Note: the PDK is modified. The flow below ran on ASAP7 with modified .lib files, in which the cells' delays, pin capacitances and power were randomly rescaled. The results are therefore not those of the original ASAP7. The other PDK files (.lef, .gds, wire RC) are unchanged.

**config.mk**
```make
export PLATFORM = asap7
export DESIGN_NAME = des_iter_core_flat
export DESIGN_NICKNAME = d
export VERILOG_FILES = /design/src/rtl/des_iter_if.sv /design/src/rtl/des_iter_core.sv /design/src/flat_wrapper.sv
export SDC_FILE = /design/constraint.sdc
export NUM_CORES = 1
export LEC_CHECK = 0
export BC_NLDM_LIB_FILES = /design/modified/asap7sc7p5t_AO_RVT_FF_nldm_211120.lib /design/modified/asap7sc7p5t_INVBUF_RVT_FF_nldm_220122.lib /design/modified/asap7sc7p5t_OA_RVT_FF_nldm_211120.lib /design/modified/asap7sc7p5t_SIMPLE_RVT_FF_nldm_211120.lib /design/modified/asap7sc7p5t_SEQ_RVT_FF_nldm_220123.lib
export BUFFER_PORTS_ARGS = -buffer_cell BUFx2_ASAP7_75t_R
export CAP_MARGIN = 20
export CORE_AREA = 0.5 0.5 24.1 24.3
export CORNER = BC
export CTS_BUF_LIST = BUFx16f_ASAP7_75t_R
export CTS_CLUSTER_SIZE = 25
export DETAILED_ROUTE_END_ITERATION = 12
export DIE_AREA = 0 0 24.6 24.8
export PLACE_DENSITY = 0.78
export SLEW_MARGIN = 30
export SYNTH_ARGS = -nofsm -noshare
export SYNTH_HDL_FRONTEND = slang
export SYNTH_SLANG_ARGS = --single-unit
```
**constraint.sdc**
```tcl
# times in ps, capacitances in fF
create_clock -name clk -period 640 [get_ports clk]
set_input_delay 128 -clock clk [delete_from_list [all_inputs] [get_ports clk]]
set_output_delay 128 -clock clk [all_outputs]
set_load 0.5 [all_outputs]
```
**src/rtl/des_iter_if.sv**
```systemverilog
// Request/response bundle for the iterative DES core: one request channel
// (block, key, direction) and one result channel, each valid/ready.
interface des_iter_if;
    logic        in_valid;
    logic        in_ready;
    logic        mode;
    logic [63:0] m;
    logic [63:0] k;
    logic        out_valid;
    logic        out_ready;
    logic [63:0] c;

    modport master (output in_valid, mode, m, k, out_ready,
                    input  in_ready, out_valid, c);
    modport slave  (input  in_valid, mode, m, k, out_ready,
                    output in_ready, out_valid, c);
endinterface

```
**src/rtl/des_iter_core.sv**
```systemverilog
// Iterative DES encrypt/decrypt engine evaluating UNROLL Feistel rounds per
// clock, with a non-overlapped accept -> run -> deliver handshake.
module des_iter_core #(
    parameter int UNROLL = 1
) (
    input  logic       clk,
    input  logic       rst,
    des_iter_if.slave  bus
);
    if (!(UNROLL == 1 || UNROLL == 2 || UNROLL == 4 || UNROLL == 8 || UNROLL == 16)) begin : g_bad_unroll
        $error("des_iter_core: UNROLL must be 1, 2, 4, 8 or 16");
    end

    localparam int STEPS = 16 / UNROLL;

    // Permutation tables hold 1-based DES bit numbers, bit 1 being the MSB.
    localparam int ip_t [64] = '{58,50,42,34,26,18,10,2, 60,52,44,36,28,20,12,4,
        62,54,46,38,30,22,14,6, 64,56,48,40,32,24,16,8, 57,49,41,33,25,17,9,1,
        59,51,43,35,27,19,11,3, 61,53,45,37,29,21,13,5, 63,55,47,39,31,23,15,7};
    localparam int fp_t [64] = '{40,8,48,16,56,24,64,32, 39,7,47,15,55,23,63,31,
        38,6,46,14,54,22,62,30, 37,5,45,13,53,21,61,29, 36,4,44,12,52,20,60,28,
        35,3,43,11,51,19,59,27, 34,2,42,10,50,18,58,26, 33,1,41,9,49,17,57,25};
    localparam int e_t [48] = '{32,1,2,3,4,5, 4,5,6,7,8,9, 8,9,10,11,12,13,
        12,13,14,15,16,17, 16,17,18,19,20,21, 20,21,22,23,24,25,
        24,25,26,27,28,29, 28,29,30,31,32,1};
    localparam int p_t [32] = '{16,7,20,21,29,12,28,17, 1,15,23,26,5,18,31,10,
        2,8,24,14,32,27,3,9, 19,13,30,6,22,11,4,25};
    localparam int pc1_t [56] = '{57,49,41,33,25,17,9, 1,58,50,42,34,26,18,
        10,2,59,51,43,35,27, 19,11,3,60,52,44,36, 63,55,47,39,31,23,15,
        7,62,54,46,38,30,22, 14,6,61,53,45,37,29, 21,13,5,28,20,12,4};
    localparam int pc2_t [48] = '{14,17,11,24,1,5, 3,28,15,6,21,10,
        23,19,12,4,26,8, 16,7,27,20,13,2, 41,52,31,37,47,55,
        30,40,51,45,33,48, 44,49,39,56,34,53, 46,42,50,36,29,32};
    localparam logic [1:0] sh_t [16] = '{1,1,2,2,2,2,2,2,1,2,2,2,2,2,2,1};
    // Indexed by {row, col} = {b1, b6, b2..b5} of each 6-bit group.
    localparam logic [3:0] sbox_t [8][64] = '{
        '{14,4,13,1,2,15,11,8,3,10,6,12,5,9,0,7, 0,15,7,4,14,2,13,1,10,6,12,11,9,5,3,8,
          4,1,14,8,13,6,2,11,15,12,9,7,3,10,5,0, 15,12,8,2,4,9,1,7,5,11,3,14,10,0,6,13},
        '{15,1,8,14,6,11,3,4,9,7,2,13,12,0,5,10, 3,13,4,7,15,2,8,14,12,0,1,10,6,9,11,5,
          0,14,7,11,10,4,13,1,5,8,12,6,9,3,2,15, 13,8,10,1,3,15,4,2,11,6,7,12,0,5,14,9},
        '{10,0,9,14,6,3,15,5,1,13,12,7,11,4,2,8, 13,7,0,9,3,4,6,10,2,8,5,14,12,11,15,1,
          13,6,4,9,8,15,3,0,11,1,2,12,5,10,14,7, 1,10,13,0,6,9,8,7,4,15,14,3,11,5,2,12},
        '{7,13,14,3,0,6,9,10,1,2,8,5,11,12,4,15, 13,8,11,5,6,15,0,3,4,7,2,12,1,10,14,9,
          10,6,9,0,12,11,7,13,15,1,3,14,5,2,8,4, 3,15,0,6,10,1,13,8,9,4,5,11,12,7,2,14},
        '{2,12,4,1,7,10,11,6,8,5,3,15,13,0,14,9, 14,11,2,12,4,7,13,1,5,0,15,10,3,9,8,6,
          4,2,1,11,10,13,7,8,15,9,12,5,6,3,0,14, 11,8,12,7,1,14,2,13,6,15,0,9,10,4,5,3},
        '{12,1,10,15,9,2,6,8,0,13,3,4,14,7,5,11, 10,15,4,2,7,12,9,5,6,1,13,14,0,11,3,8,
          9,14,15,5,2,8,12,3,7,0,4,10,1,13,11,6, 4,3,2,12,9,5,15,10,11,14,1,7,6,0,8,13},
        '{4,11,2,14,15,0,8,13,3,12,9,7,5,10,6,1, 13,0,11,7,4,9,1,10,14,3,5,12,2,15,8,6,
          1,4,11,13,12,3,7,14,10,15,6,8,0,5,9,2, 6,11,13,8,1,4,10,7,9,5,0,15,14,2,3,12},
        '{13,2,8,4,6,15,11,1,10,9,3,14,5,0,12,7, 1,15,13,8,10,3,7,4,12,5,6,11,0,14,9,2,
          7,11,4,1,9,12,14,2,0,6,10,13,15,3,5,8, 2,1,14,7,4,10,8,13,15,12,9,0,3,5,6,11}};

    function automatic logic [63:0] ip_f(input logic [63:0] x);
        logic [63:0] o;
        for (int j = 0; j < 64; j++) o[63-j] = x[64-ip_t[j]];
        return o;
    endfunction

    function automatic logic [63:0] fp_f(input logic [63:0] x);
        logic [63:0] o;
        for (int j = 0; j < 64; j++) o[63-j] = x[64-fp_t[j]];
        return o;
    endfunction

    function automatic logic [55:0] pc1_f(input logic [63:0] x);
        logic [55:0] o;
        for (int j = 0; j < 56; j++) o[55-j] = x[64-pc1_t[j]];
        return o;
    endfunction

    function automatic logic [47:0] pc2_f(input logic [55:0] x);
        logic [47:0] o;
        for (int j = 0; j < 48; j++) o[47-j] = x[56-pc2_t[j]];
        return o;
    endfunction

    function automatic logic [31:0] f_f(input logic [31:0] r, input logic [47:0] kk);
        logic [47:0] x;
        logic [31:0] s;
        logic [31:0] o;
        logic [5:0]  six;
        for (int j = 0; j < 48; j++) x[47-j] = r[32-e_t[j]];
        x = x ^ kk;
        for (int b = 0; b < 8; b++) begin
            six = x[47-6*b -: 6];
            s[31-4*b -: 4] = sbox_t[b][{six[5], six[0], six[4:1]}];
        end
        for (int j = 0; j < 32; j++) o[31-j] = s[32-p_t[j]];
        return o;
    endfunction

    function automatic logic [27:0] rotl28(input logic [27:0] x, input logic [1:0] n);
        return (n == 2'd2) ? {x[25:0], x[27:26]} : {x[26:0], x[27]};
    endfunction

    function automatic logic [27:0] rotr28(input logic [27:0] x, input logic [1:0] n);
        return (n == 2'd2) ? {x[1:0], x[27:2]} : {x[0], x[27:1]};
    endfunction

    typedef enum logic [1:0] {IDLE, RUN, DONE} state_t;

    state_t      state_reg;
    logic [31:0] l_reg, r_reg;
    logic [55:0] cd_reg;
    logic        mode_reg;
    logic [3:0]  cnt_reg;
    logic [63:0] c_reg;
    logic        out_valid_reg;
    logic        last;

    logic [31:0] l_s  [UNROLL+1];
    logic [31:0] r_s  [UNROLL+1];
    logic [55:0] cd_s [UNROLL+1];

    assign l_s[0]  = l_reg;
    assign r_s[0]  = r_reg;
    assign cd_s[0] = cd_reg;

    // Rounds chain combinationally; decrypt keys use CD before rotating it right.
    for (genvar gi = 0; gi < UNROLL; gi++) begin : g_round
        logic [3:0]  rnd;
        logic [55:0] cd_rot;
        logic [55:0] cd_back;
        logic [47:0] kk;
        assign rnd     = 4'(int'(cnt_reg) * UNROLL + gi);
        assign cd_rot  = {rotl28(cd_s[gi][55:28], sh_t[rnd]), rotl28(cd_s[gi][27:0], sh_t[rnd])};
        assign cd_back = {rotr28(cd_s[gi][55:28], sh_t[4'd15 - rnd]),
                          rotr28(cd_s[gi][27:0], sh_t[4'd15 - rnd])};
        assign kk          = mode_reg ? pc2_f(cd_s[gi]) : pc2_f(cd_rot);
        assign cd_s[gi+1]  = mode_reg ? cd_back : cd_rot;
        assign l_s[gi+1]   = r_s[gi];
        assign r_s[gi+1]   = l_s[gi] ^ f_f(r_s[gi], kk);
    end

    assign last          = (cnt_reg == 4'(STEPS - 1));
    assign bus.in_ready  = (state_reg == IDLE);
    assign bus.out_valid = out_valid_reg;
    assign bus.c         = c_reg;

    always_ff @(posedge clk or posedge rst) begin
        if (rst) begin
            state_reg     <= IDLE;
            l_reg         <= '0;
            r_reg         <= '0;
            cd_reg        <= '0;
            mode_reg      <= 1'b0;
            cnt_reg       <= '0;
            c_reg         <= '0;
            out_valid_reg <= 1'b0;
        end else begin
            case (state_reg)
                IDLE: begin
                    if (bus.in_valid) begin
                        {l_reg, r_reg} <= ip_f(bus.m);
                        cd_reg         <= pc1_f(bus.k);
                        mode_reg       <= bus.mode;
                        cnt_reg        <= '0;
                        state_reg      <= RUN;
                    end
                end
                RUN: begin
                    l_reg  <= l_s[UNROLL];
                    r_reg  <= r_s[UNROLL];
                    cd_reg <= cd_s[UNROLL];
                    if (last) begin
                        c_reg         <= fp_f({r_s[UNROLL], l_s[UNROLL]});
                        out_valid_reg <= 1'b1;
                        cnt_reg       <= '0;
                        state_reg     <= DONE;
                    end else begin
                        cnt_reg <= cnt_reg + 4'd1;
                    end
                end
                DONE: begin
                    if (bus.out_ready) begin
                        out_valid_reg <= 1'b0;
                        state_reg     <= IDLE;
                    end
                end
                default: state_reg <= IDLE;
            endcase
        end
    end
endmodule
```
**src/flat_wrapper.sv**
```systemverilog
// flat-port wrapper written by rule: the top's interface ports become plain ports
module des_iter_core_flat 
#(
    parameter int UNROLL = 1
)
  (clk, rst, bus_in_valid, bus_mode, bus_m, bus_k, bus_out_ready, bus_in_ready, bus_out_valid, bus_c);
  des_iter_if bus_i ();
  input  logic clk;
  input  logic rst;
  input wire logic [$bits(bus_i.in_valid)-1:0] bus_in_valid;
  input wire logic [$bits(bus_i.mode)-1:0] bus_mode;
  input wire logic [$bits(bus_i.m)-1:0] bus_m;
  input wire logic [$bits(bus_i.k)-1:0] bus_k;
  input wire logic [$bits(bus_i.out_ready)-1:0] bus_out_ready;
  output wire logic [$bits(bus_i.in_ready)-1:0] bus_in_ready;
  output wire logic [$bits(bus_i.out_valid)-1:0] bus_out_valid;
  output wire logic [$bits(bus_i.c)-1:0] bus_c;
  assign bus_i.in_valid = bus_in_valid;
  assign bus_i.mode = bus_mode;
  assign bus_i.m = bus_m;
  assign bus_i.k = bus_k;
  assign bus_i.out_ready = bus_out_ready;
  assign bus_in_ready = bus_i.in_ready;
  assign bus_out_valid = bus_i.out_valid;
  assign bus_c = bus_i.c;
  des_iter_core #(.UNROLL(UNROLL)) u_core (.clk(clk), .rst(rst), .bus(bus_i));
endmodule
```
**asap7_excerpts/config.mk**
```make
# Some lines of asap7/config.mk
# A value set with ?= is a default, which the design's own settings replace.
export DONT_USE_CELLS          = *x1p*_ASAP7* *xp*_ASAP7*
export DONT_USE_CELLS          += SDF* ICG*
export MIN_ROUTING_LAYER       ?= M2
export MIN_CLK_ROUTING_LAYER   ?= M4
export MAX_ROUTING_LAYER       ?= M7
```
**asap7_excerpts/tech.lef**
```lef
# Some lines of asap7/lef/asap7_tech_1x_201209.lef
LAYER M1
  TYPE ROUTING ;
  DIRECTION VERTICAL ;
  PITCH 0.036 ;
  WIDTH 0.018 ;
END M1
LAYER M2
  TYPE ROUTING ;
  DIRECTION HORIZONTAL ;
  WIDTH 0.018 ;
  PITCH 0.045 0.036 ;
END M2
LAYER M3
  TYPE ROUTING ;
  DIRECTION VERTICAL ;
  PITCH 0.036 ;
  WIDTH 0.018 ;
END M3
LAYER M4
  TYPE ROUTING ;
  DIRECTION HORIZONTAL ;
  PITCH 0.048 ;
  WIDTH 0.024 ;
END M4
LAYER M5
  TYPE ROUTING ;
  DIRECTION VERTICAL ;
  PITCH 0.048 ;
  WIDTH 0.024 ;
END M5
LAYER M6
  TYPE ROUTING ;
  DIRECTION HORIZONTAL ;
  PITCH 0.064 ;
  WIDTH 0.032 ;
END M6
LAYER M7
  TYPE ROUTING ;
  DIRECTION VERTICAL ;
  PITCH 0.064 ;
  WIDTH 0.032 ;
  TYPE ROUTING ;
  DIRECTION VERTICAL ;
END M7
# Some lines of asap7/lef/asap7sc7p5t_28_R_1x_220121a.lef
SITE asap7sc7p5t
  CLASS CORE ;
  SIZE 0.054 BY 0.270 ;
END asap7sc7p5t
```
**asap7_excerpts/setRC.tcl**
```tcl
# Some lines of asap7/setRC.tcl
# Resistance in kohm and capacitance in fF, per um of wire. Final timing uses extracted values instead.
set_layer_rc -layer M2 -resistance 4.62311E-02 -capacitance 1.84542E-01
set_layer_rc -layer M3 -resistance 3.63251E-02 -capacitance 1.53955E-01
set_layer_rc -layer M4 -resistance 2.03083E-02 -capacitance 1.89434E-01
set_layer_rc -layer M5 -resistance 1.93005E-02 -capacitance 1.71593E-01
set_layer_rc -layer M6 -resistance 1.18619E-02 -capacitance 1.76146E-01
set_layer_rc -layer M7 -resistance 1.25311E-02 -capacitance 1.47030E-01
set_wire_rc -signal -resistance 3.23151E-02 -capacitance 1.73323E-01
set_wire_rc -clock -resistance 5.13971E-02 -capacitance 1.44549E-01
```
**asap7_excerpts/modified/cells.lib**
```liberty
/* modified .lib: these are not the original PDK's values */
/* Excerpt of the modified library that the flow read. It holds, for a selection of cell families,
   the type with the most total area after synthesis. Some cells of the worst setup path after
   synthesis are included. Delay tables are given for some arcs of that path, cut to the rows and
   columns near its slews and loads. Where several tables fit an arc's edges, the slowest sets its
   delay; tables that set no delay on this path are left out. Further tables are examples, with
   their first few index points only. All files have the units and conditions of the first. Other
   cells, attributes and tables are omitted. */
/* /design/modified/asap7sc7p5t_AO_RVT_FF_nldm_211120.lib (modified) */
library (asap7sc7p5t_AO_RVT_FF_nldm_211120) {
  delay_model : table_lookup;
  capacitive_load_unit (1,ff);
  leakage_power_unit : "1pW";
  time_unit : "1ps";
  voltage_unit : "1V";
  input_threshold_pct_fall : 50;
  input_threshold_pct_rise : 50;
  nom_voltage : 0.77;
  output_threshold_pct_fall : 50;
  output_threshold_pct_rise : 50;
  slew_lower_threshold_pct_fall : 10;
  slew_lower_threshold_pct_rise : 10;
  slew_upper_threshold_pct_fall : 90;
  slew_upper_threshold_pct_rise : 90;
  lu_table_template (delay_template_7x7_x1) {
    variable_1 : input_net_transition;
    variable_2 : total_output_net_capacitance;
  }
  cell (AO21x1_ASAP7_75t_R) {
    area : 0.08748;
    leakage_power () {
      value : 80.3748;
    }
    pin (Y) {
      direction : output;
      function : "(A1 * A2) + (B)";
    }
    pin (A1) {
      direction : input;
      capacitance : 0.508407;
      rise_capacitance : 0.508407;
      fall_capacitance : 0.50151;
    }
    pin (A2) {
      direction : input;
      capacitance : 0.520022;
      rise_capacitance : 0.520022;
      fall_capacitance : 0.519881;
    }
    pin (B) {
      direction : input;
      capacitance : 0.52026;
      rise_capacitance : 0.513991;
      fall_capacitance : 0.52026;
    }
  }
  cell (AO221x1_ASAP7_75t_R) {
    area : 0.1458;
    pin (Y) {
      direction : output;
      function : "(A1 * A2) + (B1 * B2) + (C)";
      timing () {
        related_pin : "B2";
        timing_sense : positive_unate;
        timing_type : combinational;
        when : "(A1 * !A2 * B1 * !C)";
        cell_fall (delay_template_7x7_x1) {
          index_1 ("5, 10, 20");
          index_2 ("0.72, 1.44");
          values ( \
            "26.0582, 29.4772", \
            "27.6675, 31.0906", \
            "31.5834, 34.988" \
          );
        }
      }
    }
    pin (A1) {
      direction : input;
      capacitance : 0.430006;
      rise_capacitance : 0.423842;
      fall_capacitance : 0.430006;
    }
    pin (A2) {
      direction : input;
      capacitance : 0.401974;
      rise_capacitance : 0.399642;
      fall_capacitance : 0.401974;
    }
    pin (B1) {
      direction : input;
      capacitance : 0.467757;
      rise_capacitance : 0.467745;
      fall_capacitance : 0.467757;
    }
    pin (B2) {
      direction : input;
      capacitance : 0.440821;
      rise_capacitance : 0.440821;
      fall_capacitance : 0.436659;
    }
    pin (C) {
      direction : input;
      capacitance : 0.438218;
      rise_capacitance : 0.431884;
      fall_capacitance : 0.438218;
    }
  }
}
/* /design/modified/asap7sc7p5t_INVBUF_RVT_FF_nldm_220122.lib (modified) */
library (asap7sc7p5t_INVBUF_RVT_FF_nldm_211120) {
  lu_table_template (delay_template_7x7_x1) {
    variable_1 : input_net_transition;
    variable_2 : total_output_net_capacitance;
  }
  cell (BUFx2_ASAP7_75t_R) {
    area : 0.0729;
    leakage_power () {
      value : 61.7548;
    }
    pin (Y) {
      direction : output;
      function : "A";
    }
    pin (A) {
      direction : input;
      capacitance : 0.652057;
      rise_capacitance : 0.652057;
      fall_capacitance : 0.651678;
    }
  }
  cell (BUFx6f_ASAP7_75t_R) {
    area : 0.1458;
    pin (Y) {
      direction : output;
      function : "A";
      timing () {
        related_pin : "A";
        timing_sense : positive_unate;
        timing_type : combinational;
        cell_fall (delay_template_7x7_x1) {
          index_1 ("10, 20");
          index_2 ("2.88, 5.76, 11.52");
          values ( \
            "18.4438, 20.6781, 24.4881", \
            "22.688, 24.9569, 28.6971" \
          );
        }
      }
    }
    pin (A) {
      direction : input;
      capacitance : 1.50647;
      rise_capacitance : 1.50647;
      fall_capacitance : 1.50247;
    }
  }
  cell (INVx1_ASAP7_75t_R) {
    area : 0.04374;
    leakage_power () {
      value : 36.8563;
    }
    pin (Y) {
      direction : output;
      function : "!A";
      timing () {
        related_pin : "A";
        timing_sense : negative_unate;
        timing_type : combinational;
        cell_rise (delay_template_7x7_x1) {
          index_1 ("5, 10");
          index_2 ("0.72, 1.44, 2.88");
          values ( \
            "5.92027, 8.17137, 12.5794", \
            "7.60503, 10.0883, 14.4764" \
          );
        }
      }
    }
    pin (A) {
      direction : input;
      capacitance : 0.560647;
      rise_capacitance : 0.560616;
      fall_capacitance : 0.560647;
    }
  }
}
/* /design/modified/asap7sc7p5t_OA_RVT_FF_nldm_211120.lib (modified) */
library (asap7sc7p5t_OA_RVT_FF_nldm_211120) {
  lu_table_template (delay_template_7x7_x1) {
    variable_1 : input_net_transition;
    variable_2 : total_output_net_capacitance;
  }
  power_lut_template (power_template_7x7_x1) {
    variable_1 : input_transition_time;
    variable_2 : total_output_net_capacitance;
  }
  cell (OA211x2_ASAP7_75t_R) {
    area : 0.11664;
    leakage_power () {
      value : 94.4882;
    }
    pin (Y) {
      direction : output;
      function : "(A1 * B * C) + (A2 * B * C)";
      internal_power () {
        related_pin : "C";
        when : "(!A1 * A2 * B)";
        rise_power (power_template_7x7_x1) {
          index_1 ("5, 10, 20");
          index_2 ("1.44, 2.88");
          values ( \
            "0.379737, 0.389665", \
            "0.376216, 0.385807", \
            "0.371845, 0.379948" \
          );
        }
      }
    }
    pin (A1) {
      direction : input;
      capacitance : 0.443756;
      rise_capacitance : 0.440044;
      fall_capacitance : 0.443756;
    }
    pin (A2) {
      direction : input;
      capacitance : 0.467744;
      rise_capacitance : 0.467455;
      fall_capacitance : 0.467744;
    }
    pin (B) {
      direction : input;
      capacitance : 0.358354;
      rise_capacitance : 0.358354;
      fall_capacitance : 0.352839;
    }
    pin (C) {
      direction : input;
      capacitance : 0.366754;
      rise_capacitance : 0.366754;
      fall_capacitance : 0.360096;
    }
  }
  cell (OAI21x1_ASAP7_75t_R) {
    area : 0.11664;
    pin (Y) {
      direction : output;
      function : "(!A1 * !A2) + (!B)";
      timing () {
        related_pin : "B";
        timing_sense : negative_unate;
        timing_type : combinational;
        when : "(!A1 * A2)";
        cell_rise (delay_template_7x7_x1) {
          index_1 ("10, 20, 40");
          index_2 ("0.72, 1.44");
          values ( \
            "5.42414, 6.65285", \
            "7.05866, 8.72991", \
            "9.27741, 11.5501" \
          );
        }
      }
    }
    pin (A1) {
      direction : input;
      capacitance : 1.01615;
      rise_capacitance : 1.01615;
      fall_capacitance : 1.00443;
    }
    pin (A2) {
      direction : input;
      capacitance : 0.884714;
      rise_capacitance : 0.88364;
      fall_capacitance : 0.884714;
    }
    pin (B) {
      direction : input;
      capacitance : 1.13069;
      rise_capacitance : 1.13018;
      fall_capacitance : 1.13069;
    }
  }
}
/* /design/modified/asap7sc7p5t_SIMPLE_RVT_FF_nldm_211120.lib (modified) */
library (asap7sc7p5t_SIMPLE_RVT_FF_nldm_250407) {
  lu_table_template (delay_template_7x7) {
    variable_1 : input_net_transition;
    variable_2 : total_output_net_capacitance;
  }
  power_lut_template (power_template_7x7) {
    variable_1 : input_transition_time;
    variable_2 : total_output_net_capacitance;
  }
  cell (AND2x2_ASAP7_75t_R) {
    area : 0.08748;
    cell_leakage_power : 74.9394;
    leakage_power () {
      value : 74.9394;
    }
    pin (Y) {
      direction : output;
      function : "(A * B)";
      timing () {
        related_pin : "B";
        timing_sense : positive_unate;
        timing_type : combinational;
        cell_fall (delay_template_7x7) {
          index_1 ("10, 20, 40");
          index_2 ("1.44, 2.88, 5.76");
          values ( \
            "17.9072, 20.4871, 24.8846", \
            "21.585, 24.1474, 28.5642", \
            "27.1165, 29.8409, 34.3692" \
          );
        }
      }
    }
    pin (A) {
      direction : input;
      capacitance : 0.469387;
      rise_capacitance : 0.469387;
      fall_capacitance : 0.460016;
    }
    pin (B) {
      direction : input;
      capacitance : 0.478919;
      rise_capacitance : 0.478195;
      fall_capacitance : 0.478919;
    }
  }
  cell (MAJx2_ASAP7_75t_R) {
    area : 0.13122;
    cell_leakage_power : 165.479;
    leakage_power () {
      value : 165.479;
    }
    pin (Y) {
      direction : output;
      function : "(A * B) + (A * C) + (B * C)";
      timing () {
        related_pin : "A";
        timing_sense : positive_unate;
        timing_type : combinational;
        cell_rise (delay_template_7x7) {
          index_1 ("5, 10, 20");
          index_2 ("1.44, 2.88, 5.76");
          values ( \
            "23.9465, 27.6513, 33.9892", \
            "26.0277, 29.7268, 36.0493", \
            "30.1447, 33.8328, 40.1405" \
          );
        }
      }
    }
    pin (A) {
      direction : input;
      capacitance : 0.59408;
      rise_capacitance : 0.59408;
      fall_capacitance : 0.593805;
    }
    pin (B) {
      direction : input;
      capacitance : 1.12563;
      rise_capacitance : 1.11569;
      fall_capacitance : 1.12563;
    }
    pin (C) {
      direction : input;
      capacitance : 0.969354;
      rise_capacitance : 0.967059;
      fall_capacitance : 0.969354;
    }
  }
  cell (NAND2x1_ASAP7_75t_R) {
    area : 0.08748;
    cell_leakage_power : 68.6414;
    leakage_power () {
      value : 68.6414;
    }
    pin (Y) {
      direction : output;
      function : "(!A) + (!B)";
      timing () {
        related_pin : "A";
        timing_sense : negative_unate;
        timing_type : combinational;
        cell_rise (delay_template_7x7) {
          index_1 ("5, 10, 20");
          index_2 ("0.72, 1.44");
          values ( \
            "7.59984, 9.56206", \
            "9.2061, 11.18", \
            "12.0484, 14.3971" \
          );
        }
      }
      internal_power () {
        related_pin : "B";
        rise_power (power_template_7x7) {
          index_1 ("5, 10");
          index_2 ("0.72, 1.44");
          values ( \
            "0.450646, 0.492702", \
            "0.411016, 0.447504" \
          );
        }
      }
    }
    pin (A) {
      direction : input;
      capacitance : 1.02503;
      rise_capacitance : 1.02503;
      fall_capacitance : 0.993044;
    }
    pin (B) {
      direction : input;
      capacitance : 1.02652;
      rise_capacitance : 1.02499;
      fall_capacitance : 1.02652;
    }
  }
  cell (NOR2x1_ASAP7_75t_R) {
    area : 0.08748;
    cell_leakage_power : 44.4967;
    leakage_power () {
      value : 44.4967;
    }
    pin (Y) {
      direction : output;
      function : "(!A * !B)";
    }
    pin (A) {
      direction : input;
      capacitance : 1.37269;
      rise_capacitance : 1.32647;
      fall_capacitance : 1.37269;
    }
    pin (B) {
      direction : input;
      capacitance : 1.39128;
      rise_capacitance : 1.39128;
      fall_capacitance : 1.38881;
    }
  }
  cell (NOR3x1_ASAP7_75t_R) {
    area : 0.16038;
    pin (Y) {
      direction : output;
      function : "(!A * !B * !C)";
      timing () {
        related_pin : "B";
        timing_sense : negative_unate;
        timing_type : combinational;
        cell_fall (delay_template_7x7) {
          index_1 ("20, 40");
          index_2 ("2.88, 5.76, 11.52");
          values ( \
            "21.194, 29.1641, 44.8582", \
            "27.2617, 36.4312, 52.3061" \
          );
        }
      }
    }
    pin (A) {
      direction : input;
      capacitance : 1.80839;
      rise_capacitance : 1.80839;
      fall_capacitance : 1.80246;
    }
    pin (B) {
      direction : input;
      capacitance : 1.75958;
      rise_capacitance : 1.6975;
      fall_capacitance : 1.75958;
    }
    pin (C) {
      direction : input;
      capacitance : 1.71007;
      rise_capacitance : 1.64124;
      fall_capacitance : 1.71007;
    }
  }
  cell (OR3x1_ASAP7_75t_R) {
    area : 0.08748;
    cell_leakage_power : 74.2628;
    leakage_power () {
      value : 74.2628;
    }
    pin (Y) {
      direction : output;
      function : "(A) + (B) + (C)";
      timing () {
        related_pin : "C";
        timing_sense : positive_unate;
        timing_type : combinational;
        cell_fall (delay_template_7x7) {
          index_1 ("5, 10");
          index_2 ("0.72, 1.44, 2.88");
          values ( \
            "15.601, 17.629, 20.9939", \
            "16.2997, 18.3269, 21.6909" \
          );
        }
      }
    }
    pin (A) {
      direction : input;
      capacitance : 0.568715;
      rise_capacitance : 0.568715;
      fall_capacitance : 0.567646;
    }
    pin (B) {
      direction : input;
      capacitance : 0.533473;
      rise_capacitance : 0.52327;
      fall_capacitance : 0.533473;
    }
    pin (C) {
      direction : input;
      capacitance : 0.562253;
      rise_capacitance : 0.550852;
      fall_capacitance : 0.562253;
    }
  }
  cell (TIEHIx1_ASAP7_75t_R) {
    area : 0.04374;
    cell_leakage_power : 1.1243;
    leakage_power () {
      value : 1.1243;
    }
    pin (H) {
      direction : output;
      function : "1";
    }
  }
  cell (XNOR2x2_ASAP7_75t_R) {
    area : 0.16038;
    cell_leakage_power : 183.694;
    leakage_power () {
      value : 183.694;
    }
    pin (Y) {
      direction : output;
      function : "(A * B) + (!A * !B)";
      timing () {
        related_pin : "B";
        timing_sense : negative_unate;
        timing_type : combinational;
        when : "!A";
        cell_fall (delay_template_7x7) {
          index_1 ("5, 10, 20");
          index_2 ("1.44, 2.88");
          values ( \
            "18.9112, 20.9091", \
            "19.8353, 21.8293", \
            "21.3062, 23.3012" \
          );
        }
      }
    }
    pin (A) {
      direction : input;
      capacitance : 1.03895;
      rise_capacitance : 1.0328;
      fall_capacitance : 1.03895;
    }
    pin (B) {
      direction : input;
      capacitance : 0.973766;
      rise_capacitance : 0.973766;
      fall_capacitance : 0.881488;
    }
  }
}
/* /design/modified/asap7sc7p5t_SEQ_RVT_FF_nldm_220123.lib (modified) */
library (asap7sc7p5t_SEQ_RVT_FF_nldm_220123) {
  lu_table_template (delay_template_7x7) {
    variable_1 : input_net_transition;
    variable_2 : total_output_net_capacitance;
  }
  power_lut_template (passive_power_template_7x1) {
    variable_1 : input_transition_time;
  }
  cell (DFFASRHQNx1_ASAP7_75t_R) {
    area : 0.37908;
    leakage_power () {
      value : 150.63;
    }
    pin (QN) {
      direction : output;
      function : "IQN";
      timing () {
        related_pin : "CLK";
        timing_sense : non_unate;
        timing_type : rising_edge;
        cell_fall (delay_template_7x7) {
          index_1 ("5, 10");
          index_2 ("1.44, 2.88, 5.76");
          values ( \
            "33.5658, 38.808, 46.8036", \
            "34.8417, 40.0844, 48.0777" \
          );
        }
      }
    }
    pin (CLK) {
      direction : input;
      capacitance : 0.467931;
      rise_capacitance : 0.467931;
      fall_capacitance : 0.467751;
      internal_power () {
        when : "(!D * !RESETN * !SETN * !QN)";
        rise_power (passive_power_template_7x1) {
          index_1 ("5, 10, 20");
          values ( \
            "0.404745, 0.398889, 0.393216" \
          );
        }
      }
    }
    pin (D) {
      direction : input;
      capacitance : 0.579789;
      rise_capacitance : 0.579789;
      fall_capacitance : 0.577075;
    }
    pin (RESETN) {
      direction : input;
      capacitance : 0.746705;
      rise_capacitance : 0.746705;
      fall_capacitance : 0.744282;
    }
    pin (SETN) {
      direction : input;
      capacitance : 1.08295;
      rise_capacitance : 1.08076;
      fall_capacitance : 1.08295;
    }
    ff (IQN,IQNN) {
      clear : "!SETN";
      clocked_on : "CLK";
      next_state : "!D";
      preset : "!RESETN";
    }
  }
}
```
Results with the modified .lib:
======== The excerpt's cells in the synthesized netlist ========
cells by type
  library cell      count  area of all instances (um2)
  DFFASRHQNx1       192    72.783
  OA211x2           211    24.611
  NAND2x1           197    17.234
  AO21x1            179    15.659
  AND2x2            169    14.784
  BUFx2             195    14.216
  OR3x1             157    13.734
  OAI21x1           94     10.964
  XNOR2x2           67     10.745
  AO221x1           64     9.331
  INVx1             184    8.048
  NOR2x1            51     4.461
  NOR3x1            24     3.849
  MAJx2             9      1.181
  BUFx6f            6      0.875
  TIEHIx1           1      0.044
  other types (30)  635    79.417
  all cells         2,435  301.937

======== Cell delays on the worst setup path before layout ========
OpenSTA, ideal clock, no wires.
start of the path
  path type ............................... reg2reg
  clock arrival at the launching flip-flop .. 0.0 ps
arcs
  library cell  timing arc  edge in and out  input slew (ps)  load capacitance (fF)  cell delay (ps)
  DFFASRHQNx1   CLK to QN   rise to fall     0.0              1.50                   32.5
  BUFx6f        A to Y      fall to fall     16.1             7.06                   24.1
  OA211x2       A2 to Y     fall to fall     13.3             1.50                   23.2
  BUFx6f        A to Y      fall to fall     10.8             6.45                   21.5
  AO21x2        B to Y      fall to fall     12.3             3.07                   30.0
  BUFx6f        A to Y      fall to fall     16.3             9.31                   25.7
  BUFx6f        A to Y      fall to fall     15.9             8.05                   24.7
  AOI211x1      A2 to Y     fall to rise     14.4             2.22                   22.6
  NOR3x1        B to Y      rise to fall     37.1             6.28                   36.8
  BUFx3         A to Y      fall to fall     47.5             4.81                   36.4
  AND2x2        B to Y      fall to fall     17.4             0.56                   19.1
  OR3x1         C to Y      fall to fall     6.2              0.80                   16.0
  AOI221x1      B1 to Y     fall to rise     7.3              0.54                   12.5
  AND3x1        A to Y      rise to rise     21.2             0.97                   24.1
  XNOR2x2       B to Y      rise to fall     12.5             1.46                   20.2
  AO221x1       B2 to Y     fall to fall     6.7              1.13                   28.6
  OAI21x1       B to Y      fall to rise     14.5             0.58                   5.9
end of the path
  arrival time ............................ 403.9 ps
  data required time ...................... 627.4 ps
  path slack .............................. 223.5 ps

Results with the modified .lib:
==> key figures <==
CTS
  • Clk root buf: BUFx16f
  • TritonCTS Buffers: 17
  • # Post-CTS Setup Buffers: 0
  • Post-CTS Resized: 0
  • CTS tree: done
  • Clk Latency, worst-skew pair: 81 ps
  • Clk buf depth: 2
  • Clock transition at path regs: 16 ps
  • Number of H-tree levels: 4
  • Sink Count: 192
  • CTS Hold Buffers Added: 0

Global route
  • Remaining global-route overflow: 0
  • Number of global-route vias before repair: 22.2k
  • Largest net degree at the start of global routing: 127
  • GRT Resource Usage Total: 15.3%
  • First-pass GRT wire length: 12000 µm

Placement
  • Dpl hpwl: 5620 µm
  • Routability cong.: 0.618
  • Port buffer count: 190

Yosys
  • Area of the mapped netlist: 302 µm²
  • #FFs+latches synth: 192
  • Commonest register cell after synthesis: DFFASRHQNx1
  • Mean Syn Cell Area: 0.124 µm²
  • Compound-Gate Fraction of Synth Area: 39.6%
  • Xor/xnor share of the synthesized area: 3.78%
  • Seq/Total Area, Yosys: 24.1%
  • Largest family of logic cells by synthesized area: compound AO/OA/AOI/OAI gates
  • Post-Syn Instances: 2435
  • Post-synthesis adder-cell area fraction: 0.391%
  • Post-synthesis simple-gate area fraction: 24.1%
  • Yosys warns: 1
  • Yosys cell types: 46
  • Ys async rst share: 100%

STA
  • Tcrit/Tclk final: 83.2%
  • Crit path time final: 532 ps
  • Final Hold Violating Endpoints: 0
  • Setup_tns: 0 ps
  • Max Freq: 1.88 GHz
  • Setup violations, final: 0
  • Max Clock Skew: 15.7 ps
  • Max-slew violations: 0
  • Unrepaired setup endpoints after global routing: false
  • Slew @ Worst Pin: 213 ps
  • Rel. slew slack: 33.5%

Setup path
  • Worst path arrival time: 596 ps
  • Req. time, crit path: 704 ps
  • Critical path class: reg -> reg
  • CP Capture Type: flip-flop
  • Maximum fanout along the worst path: 38
  • Critical path startpoint category: flip-flop

Detailed routing
  • Vias per inst: 9.05
  • Starting DRC count in detailed routing: 1079
  • Pre-antenna DRT Iters: 4
  • Via count: 25.7k
  • Final ANT Viol Nets: 0
  • Final WL: 7920 µm
  • DRC violations left: 0
  • WL/cell: 2.79 µm

Cells and area
  • Final #Nets: 2786
  • FF+latch area: 72.8 µm²
  • Multi-input logic area: 205 µm²
  • Share of cells above drive strength 1: 37.4%
  • Syn-to-layout area delta: 8.12%
  • Max reg flops: 64
  • Antenna cells: 0
  • Fill count: 2952

Floorplan
  • Full die area: 610 µm²
  • I/O Pins: 199
  • Initial core utilization: 54.0%
  • Chip Height: 24.8 µm
  • Die Wd: 24.6 µm
  • # rows: 88
  • Core area: 559 µm²

Job
  • Max_cap viols: 0

Hold path
  • Hold Path Class: reg -> reg

Run status
  • Status: finished, final reports clean
## kinds of logic after synthesis
| kind of cell | after synthesis |
|---|---|
| buf+inv | 396 |
| simple gates | 787 |
| compound gates | 979 |
| xor+xnor | 71 |
| fa+ha+maj | 9 |
| flops | 192 |
| other cells | 1 |
## cell type report
class | instances | area share [%]
timing repair buffer | 220 | 5.62
clock inverter | 11 | 0.576
multi-input combinational | 1846 | 62.8
tie | 192 | 2.57
clock buffer | 21 | 2.06
sequential | 192 | 22.3
inverter | 184 | 2.48
tap | 176 | 1.57
## cell usage after synthesis (64+ instances only)
| master | n | area, µm² |
|---|---|---|
| AND3x1 | 79 | 6.91 |
| INVx1 | 184 | 8.05 |
| OR3x1 | 157 | 13.7 |
| DFFASRHQNx1 | 192 | 72.8 |
| AO221x1 | 64 | 9.33 |
| XNOR2x2 | 67 | 10.7 |
| AO21x1 | 179 | 15.7 |
| NAND2x1 | 197 | 17.2 |
| AND2x2 | 169 | 14.8 |
| OAI21x1 | 94 | 11.0 |
| OA211x2 | 211 | 24.6 |
| BUFx2 | 195 | 14.2 |
| OA21x2 | 178 | 18.2 |
## worst paths after layout
kind                              startpoint                end  slack, ps  cells after the start
min reg2reg                 u_core.l_reg[20]   u_core.l_reg[20]         38                      1
max in group asynchronous                rst  u_core.cd_reg[28]        393                      3
max reg2reg                u_core.cnt_reg[2]   u_core.r_reg[24]        108                     12
max                        u_core.cnt_reg[2]   u_core.r_reg[24]        108                     12
min                         u_core.l_reg[20]   u_core.l_reg[20]         38                      1
min in group asynchronous                rst   u_core.r_reg[12]        102                      2
## per-stage QoR
step / utilization (%) / instances / area (µm²) / hold slack, ps / setup WS, ps
floorplan: - / 2626 / 310 / 35.0 / 116
global placement: 56.4 / 2801 / 316 / 36.9 / 135
detailed placement: 56.5 / 2804 / 316 / 37.6 / 123
CTS: 58.1 / 2836 / 325 / 38.1 / 119
global route: 58.4 / 2842 / 326 / 39.6 / 88.6
finish: 58.4 / 2842 / 326 / 38.2 / 108
## cell usage in the layout (no fill, tap or decap), types with 14 or more instances in the layout
cell type    count
AOI211x1        51
NOR3x1          24
NOR2x1          51
OA211x2        211
AO21x1         179
OR2x2           28
AO22x1          27
AO32x1          19
AND3x1          79
TIEHIx1        192
AO221x1         64
AO211x2         38
AOI21x1         52
DFFASRHQNx1    192
BUFx16f         25
OA21x2         178
NAND3x1         15
NAND2x1        196
OAI21x1         94
INVx1          182
XNOR2x2         67
AND2x2         169
BUFx3           14
AND4x1          32
OR4x1           27
OR3x1          156
AOI22x1         15
BUFx2          190
## worst max-delay path, cell delays in order, from the launching register on
cell and delay (ps):
DFFASRHQNx1 49, NOR2x1 49, AO21x2 51, BUFx6f 41, AO21x1 37, AOI211x1 93
AO21x1 53, AO32x1 30, OR3x1 17, AOI211x1 17, XNOR2x2 23, AO221x1 29
OAI21x1 7
## per-layer routing
| metal | wire, µm | global-route usage [%] |
|---|---|---|
| M7 | 0 | 0 |
| M6 | 1 | 0 |
| M5 | 164 | 2.48 |
| M4 | 1290 | 6.10 |
| M3 | 3830 | 30.1 |
| M2 | 2640 | 36.3 |
Power is not shown: default switching activity piles up to over one toggle a cycle in this logic, so the estimate is an artifact.
